**src/rtl/mem_access_unit_pkg.sv**
```systemverilog
// Shared types and widths for the MEM-stage access unit.
package mem_access_unit_pkg;

  localparam int XLEN       = 32;
  localparam int REG_ADDR_W = 5;

  typedef enum logic {
    ST_IDLE = 1'b0,
    ST_BUSY = 1'b1
  } state_e;

  // Both MemRead and MemWrite set is treated as a store.
  function automatic logic is_access(input logic mem_read, input logic mem_write);
    return mem_read | mem_write;
  endfunction

endpackage

```
**src/rtl/mem_access_unit_if.sv**
```systemverilog
// Data-memory request/acknowledge port between the MEM stage and data memory.
// Handshake: mem_req_o rises with we/addr/wdata valid and holds them stable until the
// cycle mem_ack_i is high (transfer done, rdata valid for reads) or the unit aborts.
interface mem_access_unit_if;
  import mem_access_unit_pkg::*;

  logic            mem_req_o;
  logic            mem_we_o;
  logic [XLEN-1:0] mem_addr_o;
  logic [XLEN-1:0] mem_wdata_o;
  logic            mem_ack_i;
  logic [XLEN-1:0] mem_rdata_i;

  modport master (
    output mem_req_o, mem_we_o, mem_addr_o, mem_wdata_o,
    input  mem_ack_i, mem_rdata_i
  );

  modport slave (
    input  mem_req_o, mem_we_o, mem_addr_o, mem_wdata_o,
    output mem_ack_i, mem_rdata_i
  );

endinterface

```
**src/rtl/mem_access_unit_wait_timer.sv**
```systemverilog
// Counts BUSY cycles without an acknowledge; flags the cycle on which the access must abort.
module mem_wait_timer #(
  parameter int MAX_WAIT = 64
) (
  input  logic clk_i,
  input  logic rst_i,
  input  logic clear_i,
  input  logic enable_i,
  output logic expired_o
);

  localparam int CW = $clog2(MAX_WAIT + 1);

  logic [CW-1:0] count_q;

  assign expired_o = (count_q == CW'(MAX_WAIT - 1));

  // Holding at the terminal value keeps the count from ever wrapping.
  always_ff @(posedge clk_i or posedge rst_i) begin
    if (rst_i) begin
      count_q <= '0;
    end else if (clear_i) begin
      count_q <= '0;
    end else if (enable_i && !expired_o) begin
      count_q <= count_q + CW'(1);
    end
  end

endmodule

```
**src/rtl/mem_access_unit.sv**
```systemverilog
// MEM stage: issues loads/stores from EX/MEM on the memory port, stalls while an access
// is outstanding, and registers the WB-side outputs (ALU result or load data).
module mem_access_unit
  import mem_access_unit_pkg::*;
#(
  parameter int MAX_WAIT = 64
) (
  input  logic                  clk_i,
  input  logic                  rst_i,
  input  logic                  RegWrite_i,
  input  logic                  MemtoReg_i,
  input  logic                  MemRead_i,
  input  logic                  MemWrite_i,
  input  logic [XLEN-1:0]       ALUout_i,
  input  logic [XLEN-1:0]       rs2_data_i,
  input  logic [REG_ADDR_W-1:0] rd_addr_i,
  mem_access_unit_if.master     mem,
  output logic                  stall_o,
  output logic                  RegWrite_o,
  output logic                  MemtoReg_o,
  output logic [XLEN-1:0]       ALUout_o,
  output logic [XLEN-1:0]       mem_data_o,
  output logic [REG_ADDR_W-1:0] rd_addr_o,
  output logic                  err_o,
  output state_e                dbg_state_o
);

  state_e                state_q;
  logic                  req_q;
  logic                  we_q;
  logic [XLEN-1:0]       addr_q;
  logic [XLEN-1:0]       wdata_q;
  logic                  reg_write_q;
  logic                  mem_to_reg_q;
  logic [XLEN-1:0]       alu_out_q;
  logic [XLEN-1:0]       mem_data_q;
  logic [REG_ADDR_W-1:0] rd_addr_q;
  logic                  err_q;

  logic access;
  logic timer_clear;
  logic timer_en;
  logic timer_expired;

  assign access      = is_access(MemRead_i, MemWrite_i);
  assign timer_clear = (state_q == ST_IDLE);
  assign timer_en    = (state_q == ST_BUSY) && !mem.mem_ack_i;

  always_comb begin
    stall_o = 1'b0;
    case (state_q)
      ST_IDLE: stall_o = access;
      ST_BUSY: stall_o = !mem.mem_ack_i;
      default: stall_o = 1'b0;
    endcase
  end

  mem_wait_timer #(.MAX_WAIT(MAX_WAIT)) u_wait_timer (
    .clk_i     (clk_i),
    .rst_i     (rst_i),
    .clear_i   (timer_clear),
    .enable_i  (timer_en),
    .expired_o (timer_expired)
  );

  // While an access is in flight, WB sees a bubble; ALUout/rd/mem_data simply hold.
  always_ff @(posedge clk_i or posedge rst_i) begin
    if (rst_i) begin
      state_q      <= ST_IDLE;
      req_q        <= 1'b0;
      we_q         <= 1'b0;
      addr_q       <= '0;
      wdata_q      <= '0;
      reg_write_q  <= 1'b0;
      mem_to_reg_q <= 1'b0;
      alu_out_q    <= '0;
      mem_data_q   <= '0;
      rd_addr_q    <= '0;
      err_q        <= 1'b0;
    end else begin
      case (state_q)
        ST_IDLE: begin
          if (access) begin
            state_q      <= ST_BUSY;
            req_q        <= 1'b1;
            we_q         <= MemWrite_i;
            addr_q       <= ALUout_i;
            wdata_q      <= rs2_data_i;
            reg_write_q  <= 1'b0;
            mem_to_reg_q <= 1'b0;
          end else begin
            reg_write_q  <= RegWrite_i;
            mem_to_reg_q <= MemtoReg_i;
            alu_out_q    <= ALUout_i;
            rd_addr_q    <= rd_addr_i;
          end
        end
        ST_BUSY: begin
          if (mem.mem_ack_i) begin
            state_q      <= ST_IDLE;
            req_q        <= 1'b0;
            reg_write_q  <= RegWrite_i;
            mem_to_reg_q <= MemtoReg_i;
            alu_out_q    <= ALUout_i;
            rd_addr_q    <= rd_addr_i;
            if (!we_q) begin
              mem_data_q <= mem.mem_rdata_i;
            end
          end else if (timer_expired) begin
            state_q      <= ST_IDLE;
            req_q        <= 1'b0;
            err_q        <= 1'b1;
            reg_write_q  <= 1'b0;
            mem_to_reg_q <= 1'b0;
          end else begin
            reg_write_q  <= 1'b0;
            mem_to_reg_q <= 1'b0;
          end
        end
        default: state_q <= ST_IDLE;
      endcase
    end
  end

  assign mem.mem_req_o   = req_q;
  assign mem.mem_we_o    = we_q;
  assign mem.mem_addr_o  = addr_q;
  assign mem.mem_wdata_o = wdata_q;

  assign RegWrite_o  = reg_write_q;
  assign MemtoReg_o  = mem_to_reg_q;
  assign ALUout_o    = alu_out_q;
  assign mem_data_o  = mem_data_q;
  assign rd_addr_o   = rd_addr_q;
  assign err_o       = err_q;
  assign dbg_state_o = state_q;

endmodule
```
**src/flat_wrapper.sv**
```systemverilog
// flat-port wrapper written by rule: the top's interface ports become plain ports
module mem_access_unit_flat import mem_access_unit_pkg::*;
#(
  parameter int MAX_WAIT = 64
)
  (clk_i, rst_i, RegWrite_i, MemtoReg_i, MemRead_i, MemWrite_i, ALUout_i, rs2_data_i, rd_addr_i, stall_o, RegWrite_o, MemtoReg_o, ALUout_o, mem_data_o, rd_addr_o, err_o, dbg_state_o, mem_mem_req_o, mem_mem_we_o, mem_mem_addr_o, mem_mem_wdata_o, mem_mem_ack_i, mem_mem_rdata_i);
  mem_access_unit_if mem_i ();
  input  logic clk_i;
  input  logic rst_i;
  input  logic RegWrite_i;
  input  logic MemtoReg_i;
  input  logic MemRead_i;
  input  logic MemWrite_i;
  input  logic [XLEN-1:0] ALUout_i;
  input  logic [XLEN-1:0] rs2_data_i;
  input  logic [REG_ADDR_W-1:0] rd_addr_i;
  output logic stall_o;
  output logic RegWrite_o;
  output logic MemtoReg_o;
  output logic [XLEN-1:0] ALUout_o;
  output logic [XLEN-1:0] mem_data_o;
  output logic [REG_ADDR_W-1:0] rd_addr_o;
  output logic err_o;
  output state_e dbg_state_o;
  output wire logic [$bits(mem_i.mem_req_o)-1:0] mem_mem_req_o;
  output wire logic [$bits(mem_i.mem_we_o)-1:0] mem_mem_we_o;
  output wire logic [$bits(mem_i.mem_addr_o)-1:0] mem_mem_addr_o;
  output wire logic [$bits(mem_i.mem_wdata_o)-1:0] mem_mem_wdata_o;
  input wire logic [$bits(mem_i.mem_ack_i)-1:0] mem_mem_ack_i;
  input wire logic [$bits(mem_i.mem_rdata_i)-1:0] mem_mem_rdata_i;
  assign mem_mem_req_o = mem_i.mem_req_o;
  assign mem_mem_we_o = mem_i.mem_we_o;
  assign mem_mem_addr_o = mem_i.mem_addr_o;
  assign mem_mem_wdata_o = mem_i.mem_wdata_o;
  assign mem_i.mem_ack_i = mem_mem_ack_i;
  assign mem_i.mem_rdata_i = mem_mem_rdata_i;
  mem_access_unit #(.MAX_WAIT(MAX_WAIT)) u_core (.clk_i(clk_i), .rst_i(rst_i), .RegWrite_i(RegWrite_i), .MemtoReg_i(MemtoReg_i), .MemRead_i(MemRead_i), .MemWrite_i(MemWrite_i), .ALUout_i(ALUout_i), .rs2_data_i(rs2_data_i), .rd_addr_i(rd_addr_i), .mem(mem_i), .stall_o(stall_o), .RegWrite_o(RegWrite_o), .MemtoReg_o(MemtoReg_o), .ALUout_o(ALUout_o), .mem_data_o(mem_data_o), .rd_addr_o(rd_addr_o), .err_o(err_o), .dbg_state_o(dbg_state_o));
endmodule
```
**config.mk**
```make
export PLATFORM = asap7
export DESIGN_NAME = mem_access_unit_flat
export DESIGN_NICKNAME = d
export VERILOG_FILES = /design/src/rtl/mem_access_unit_pkg.sv /design/src/rtl/mem_access_unit_if.sv /design/src/rtl/mem_access_unit_wait_timer.sv /design/src/rtl/mem_access_unit.sv /design/src/flat_wrapper.sv
export SDC_FILE = /design/constraint.sdc
export NUM_CORES = 1
export LEC_CHECK = 0
export CAP_MARGIN = 5
export CORE_ASPECT_RATIO = 0.75
export CORE_MARGIN = 1.5
export CORE_UTILIZATION = 40
export CORNER = BC
export CTS_CLUSTER_SIZE = 24
export DETAILED_ROUTE_END_ITERATION = 16
export DONT_BUFFER_PORTS = 1
export SETUP_SLACK_MARGIN = 40.0
export SLEW_MARGIN = 40
export SYNTH_ARGS = -nofsm -noshare
export SYNTH_HDL_FRONTEND = slang
export SYNTH_SLANG_ARGS = --single-unit
```
**constraint.sdc**
```tcl
# times in ps, capacitances in fF
create_clock -name clk_i -period 790 [get_ports clk_i]
set_input_delay 39.5 -clock clk_i [delete_from_list [all_inputs] [get_ports clk_i]]
set_output_delay 39.5 -clock clk_i [all_outputs]
set_load 10 [all_outputs]
```
==> impl_metrics.yaml, run 1 <==
drt:
  drt-total-wl_mm: 2.374
  dr.pass1.iters: 4
  wl_m2_um: 842
  antenna_left: 0
  vias: 7188
  route.m4.wl_um: 295
  drc_errors: 0
  avgRoutedWirePerCell_um: 2.148
  route.m3.wl_mm: 1.045
  routed.top_layer: "M5"
  via_per_inst: 6.505
  drtIter0Drc: 187
run_status:
  outcome: "completed"
floorplanning:
  core_area_um2: 237.2
  start_util_pct: 40.79
  die_h_um: 16.47
  std_cell_rows: 49
  dieArea_um2: 345.2
  io-pin-count: 248
  die_x_um: 20.96
setup_path:
  cp.required_ps: 751
  cp-end-kind: "output port"
  critPathKind: "flip-flop to output port"
  cp_slowest_cell: "NAND2x2"
  cp_cell_sequence: "OR2x2, NAND2x2"
  cp-start-kind: "flip-flop"
  crit_arrival_ps: 312
  path_max_fanout: 42
  critPathMaxStageDelay_ps: 92
power_and_ir_drop:
  p_leak_nw: 59.77
  power-per-cell-area_nw_per_um2: 11620
  ir_worst_vdd_v: 0.002186
placed_design:
  portBuffers: 0
  gp_congestion: 0.5629
  preCtsSetupSlack_ps: 494.6
  hpwl_mm: 1.593
  placed_area_um2: 103.1
clock_tree:
  cts_tree: "done"
  cts_root_buffer: "BUFx4"
  numClockSinks: 146
  cts_buffer_depth: 2
  path_clk_slew_ps: 13
  clk_latency_ps: 61
  htree_levels: 4
  cts_buffers: 17
sta:
  fin_skew_ps: 3.055
  worst_slack_ps: 438.3
  hold_violations: 0
  worst_pin_slew_ps: 160.4
  relSlewSlack_pct: 49.88
  finalSetupViolCount: 0
  fin_setup_tns_ps: 0
  layout_worst_path_cycle_share_pct: 44.52
  max_clock_freq_mhz: 2843
  period_needed_ps: 351.7
  holdWs_ps: 0.7294
  rsz0062_at_grt: "false"
  drv_slew: 0
cells_and_area:
  nets: 1102
  finalInstanceArea_um2: 123.7
  mostFrequentLayoutCells: "BUFx2, INVx1, DFFASRHQNx1, TIEHIx1, OR2x2"
  drive_gt1_share_pct: 39.62
  area_growth_pct: 27.86
  fillCellCount: 1247
  antenna_cells: 0
  layout_commonest_cell: "BUFx2"
  final_util_pct: 52.16
global_routing:
  grt_max_degree: 77
  grt_usage_pct: 8.214
  grt_overflow_total: 0
  grt_pass1_vias: 6529
  grt_pass1_wl_mm: 3.514
synthesis:
  synth_area_um2: 96.75
  yosysWarnings: 1
  synth-seq-cells: 146
  ys_seq_area_share_pct: 57.20
  syn_avg_cell_area_um2: 0.1444
  synth_cell_type_count: 27
  synthCells: 670
worst_hold_path:
  min_path_type: "input port to asynchronous set/reset pin"
flow_run:
  maxCapViolations: 0
[metrics by stage]
step / std cells / power [mW]
after floorplan: 815 / 1.080
after global placement: 873 / 1.109
after detailed placement: 876 / 1.111
after CTS: 1087 / 1.437
after global routing: 1105 / 1.476
final: 1105 / 1.437
[synthesized netlist by cell type]
cell | number | share of area (%)
INVx1 | 175 | 7.9
DFFASRHQNx1 | 146 | 57
OR2x2 | 68 | 6.1
OA21x2 | 67 | 7.1
AND3x1 | 41 | 3.7
AND4x1 | 32 | 3.4
AOI21x1 | 32 | 3.9
BUFx2 | 26 | 2.0
AO21x1 | 19 | 1.7
AO21x2 | 19 | 2.0
BUFx3 | 11 | 0.99
AOI211x1 | 4 | 0.72
BUFx6f | 4 | 0.60
NOR2x1 | 4 | 0.36
OR3x1 | 4 | 0.36
OAI21x1 | 3 | 0.36
OR4x1 | 3 | 0.32
AND2x2 | 2 | 0.18
INVx2 | 2 | 0.12
BUFx4f | 1 | 0.12
NAND2x1 | 1 | 0.090
NAND2x2 | 1 | 0.15
OA211x2 | 1 | 0.12
OA22x2 | 1 | 0.15
OA31x2 | 1 | 0.23
OR5x1 | 1 | 0.12
TIEHIx1 | 1 | 0.045
[worst paths after layout]
kind / cells past startpoint / slack [ps] / from / to
max: 2 / 438 / u_core.dbg_state_o / stall_o
min in group clk_i: 3 / 3 / ALUout_i[31] / u_core.mem.mem_addr_o[31]
max in group asynchronous: 4 / 692 / rst_i / u_core.mem.mem_wdata_o[24]
min: 3 / 0.7 / rst_i / u_core.mem_data_o[27]
max reg2reg: 3 / 493 / u_core.dbg_state_o / u_core.ALUout_o[3]
min reg2reg: 1 / 38 / u_core.err_o / u_core.err_o
[critical path, delay by kind of cell (launching register included)]
family	cells	cell delay, ps
AND/OR/NAND/NOR	2	158
flip-flops	1	71
[sequential cells by signal, summed over array words and instances (netlist names), 5 cells and up]
| register | count |
|---|---|
| u_core.u_wait_timer.count_q | 7 |
| u_core.mem.mem_wdata_o | 32 |
| u_core.mem_data_o | 32 |
| u_core.ALUout_o | 32 |
| u_core.mem.mem_addr_o | 32 |
| u_core.rd_addr_o | 5 |
[cells by family after synthesis]
kind of cell	share of synthesized area [%]
AOI/OAI and AO/OA	16.23
buffers and inverters	11.71
DFF	57.20
other	0.04521
and+or+nand+nor	14.81
[power by group]
| group | leakage (nW) | internal [mW] | switching, mW | total [mW] |
|---|---|---|---|---|
| Clock | 5.13 | 0.183 | 0.110 | 0.292 |
| Combinational | 37.1 | 0.161 | 0.523 | 0.683 |
| Sequential | 17.5 | 0.411 | 0.0503 | 0.462 |
[cell type report]
| class | count | area (µm²) | share of cell area (%) |
|---|---|---|---|
| timing repair buffer | 202 | 15.67 | 12.67 |
| inverter | 177 | 7.829 | 6.329 |
| clock buffer | 27 | 5.147 | 4.160 |
| sequential | 146 | 55.35 | 44.74 |
| clock inverter | 5 | 0.4228 | 0.3418 |
| multi-input combinational | 304 | 30.05 | 24.29 |
| tap | 98 | 2.858 | 2.310 |
| tie | 146 | 6.386 | 5.162 |
[repair_timing]
item / CTS / global route
hold endpoints to repair: 148 / 46
gates resized for setup: 0 / 0
hold buffers: 179 / 14
setup buffers: 0 / 0
[layer usage]
metal / track usage (%) / vias up
M1: - / 2575
M2: 17.93 / 3872
M3: 15.35 / 567
M4: 3.471 / 174
M5: 3.862 / 0
M6: 0 / 0
M7: 0 / -
No activity file was read; power rests on OpenSTA's default activity.
==> inputs of run 2 (changes only) <==
- clock period: 790 -> 280 ps (I/O delays scaled with it)
==> run 2 against run 1 <==
The flow now finishes with violations (hold timing). Setup slack worse by 380 ps. Utilization up 6.9 points. Power rose to 2.9 times the previous value. Die area unchanged. Largest cell class unchanged. Highest routed layer unchanged. Largest power group unchanged. Sequential power rose to 2.8 times the previous value. Final cell count up 20%. Hold slack worse by 21 ps. Wire length up 12%. Count of clock-buffer cells in the layout down 8. Critical path depth up 4. First-iteration DRC count down 20%.
==> impl_metrics.yaml, run 2 (synthesis gave the netlist of run 1 again) <==
sta:
  relSlewSlack_pct: 57.00
  drv_slew: 0
  worst_pin_slew_ps: 137.6
  fin_setup_tns_ps: 0
  layout_worst_path_cycle_share_pct: 79.42
  hold_violations: 17
  holdWs_ps: -19.97
  period_needed_ps: 222.4
  fin_skew_ps: 3.538
  max_clock_freq_mhz: 4497
  finalSetupViolCount: 0
  rsz0062_at_grt: "false"
floorplanning:
  die_h_um: 16.47
  dieArea_um2: 345.2
  io-pin-count: 248
  start_util_pct: 40.79
  std_cell_rows: 49
  die_x_um: 20.96
  core_area_um2: 237.2
placed_design:
  gp_congestion: 0.5522
  placed_cells: 883
  portBuffers: 0
  hpwl_mm: 1.627
clock_tree:
  cts_tree: "done"
  cts_root_buffer: "BUFx4"
  cts_buffer_depth: 2
  cts_resized: 0
  path_clk_slew_ps: 13
  clk_latency_ps: 61
  numClockSinks: 146
  cts_buffers: 17
  htree_levels: 4
drt:
  drtIter0Drc: 150
  drc_errors: 0
  drt-total-wl_mm: 2.662
  via_per_inst: 6.124
  vias: 8133
  dr.pass1.iters: 4
  antenna_left: 0
  avgRoutedWirePerCell_um: 2.005
run_status:
  outcome: "complete, but fails checks"
  violations: "hold timing"
power_and_ir_drop:
  ir_worst_vdd_v: 0.007225
  p_leak_nw: 70.08
  power-per-cell-area_nw_per_um2: 30090
cells_and_area:
  final_cells: 1328
  layout_commonest_cell: "BUFx2"
  antenna_cells: 0
  drive_gt1_share_pct: 50.33
  area_growth_pct: 44.73
  nets: 1325
  fillCellCount: 1194
  mostFrequentLayoutCells: "BUFx2, INVx1, DFFASRHQNx1, TIEHIx1, OR2x2"
setup_path:
  cp-start-kind: "flip-flop"
  critPathKind: "flip-flop to flip-flop"
  cp.required_ps: 329
  path_max_fanout: 64
  crit_arrival_ps: 271
  cp-end-kind: "flip-flop"
flow_run:
  maxCapViolations: 0
global_routing:
  grt_pass1_wl_mm: 3.598
  grt_max_degree: 65
  grt_pass1_vias: 6451
  grt_overflow_total: 0
  grt_usage_pct: 8.385
worst_hold_path:
  min_path_type: "input port to flip-flop"
## run 2: final timing paths
kind	startpoint	end	slack, ps	cells past startpoint
setup / recovery	u_core.dbg_state_o	u_core.mem.mem_wdata_o[3]	58	6
hold / removal	ALUout_i[25]	u_core.mem.mem_addr_o[25]	-20	3
setup reg to reg	u_core.dbg_state_o	u_core.mem.mem_wdata_o[3]	58	6
hold reg to reg	u_core.err_o	u_core.err_o	38	1
max in group asynchronous	rst_i	u_core.mem.mem_addr_o[21]	220	6
min in group asynchronous	rst_i	u_core.mem_data_o[12]	1	6
## run 2: critical path, stage by stage, from the launching register on
cell and delay, ps:
DFFASRHQNx1 51, OAI21x1 21, BUFx3 55, OR2x2 28, BUFx2 13, OA21x2 16, BUFx2 13
## run 2: through the flow
step	hold slack (ps)	total power, mW	utilization, %	worst slack, ps	area [µm²]
floorplan	12.79	3.042	-	107.5	103.1
global placement	13.05	3.131	43.72	63.61	103.7
detailed placement	13.21	3.136	43.72	60.45	103.7
CTS	-38.13	4.089	52.10	50.74	123.6
global route	-22.70	4.326	59.04	49.66	140.0
finish	-19.97	4.213	59.04	57.62	140.0
## run 2: layout make-up
type	count	area (µm²)	area share [%]
clock buffers	19	3.674	2.624
clock inverters	13	2.449	1.749
inverters	177	7.800	5.571
multi-input cells	305	30.12	21.51
flip-flops and latches	146	55.35	39.53
well taps	98	2.858	2.041
tie cells	146	6.386	4.561
repair buffers	424	31.39	22.42
## run 2: report_power, final
part	leakage, nW	total (mW)	internal, mW	switching, mW
Sequential	17.5	1.30	1.16	0.136
Combinational	48.0	2.15	0.605	1.54
Clock	4.59	0.772	0.403	0.368
## run 2: layer usage
layer  wire length (µm)  GRT usage, %  vias to the layer above
M5                  172         3.743                        0
M3                 1255         15.38                      611
M7                    0             0                        -
M6                    0             0                        0
M1                    -             -                     3022
M4                  342         4.568                      157
M2                  892         17.86                     4343
## run 2: repair_timing
item | in CTS | in global routing
setup buffers | 2 | 3
endpoints found under the setup margin | 1 | 1
pin swaps | 1 | 1
hold endpoints to repair | 220 | 122
cloned | 1 | 0
hold buffers | 185 | 222
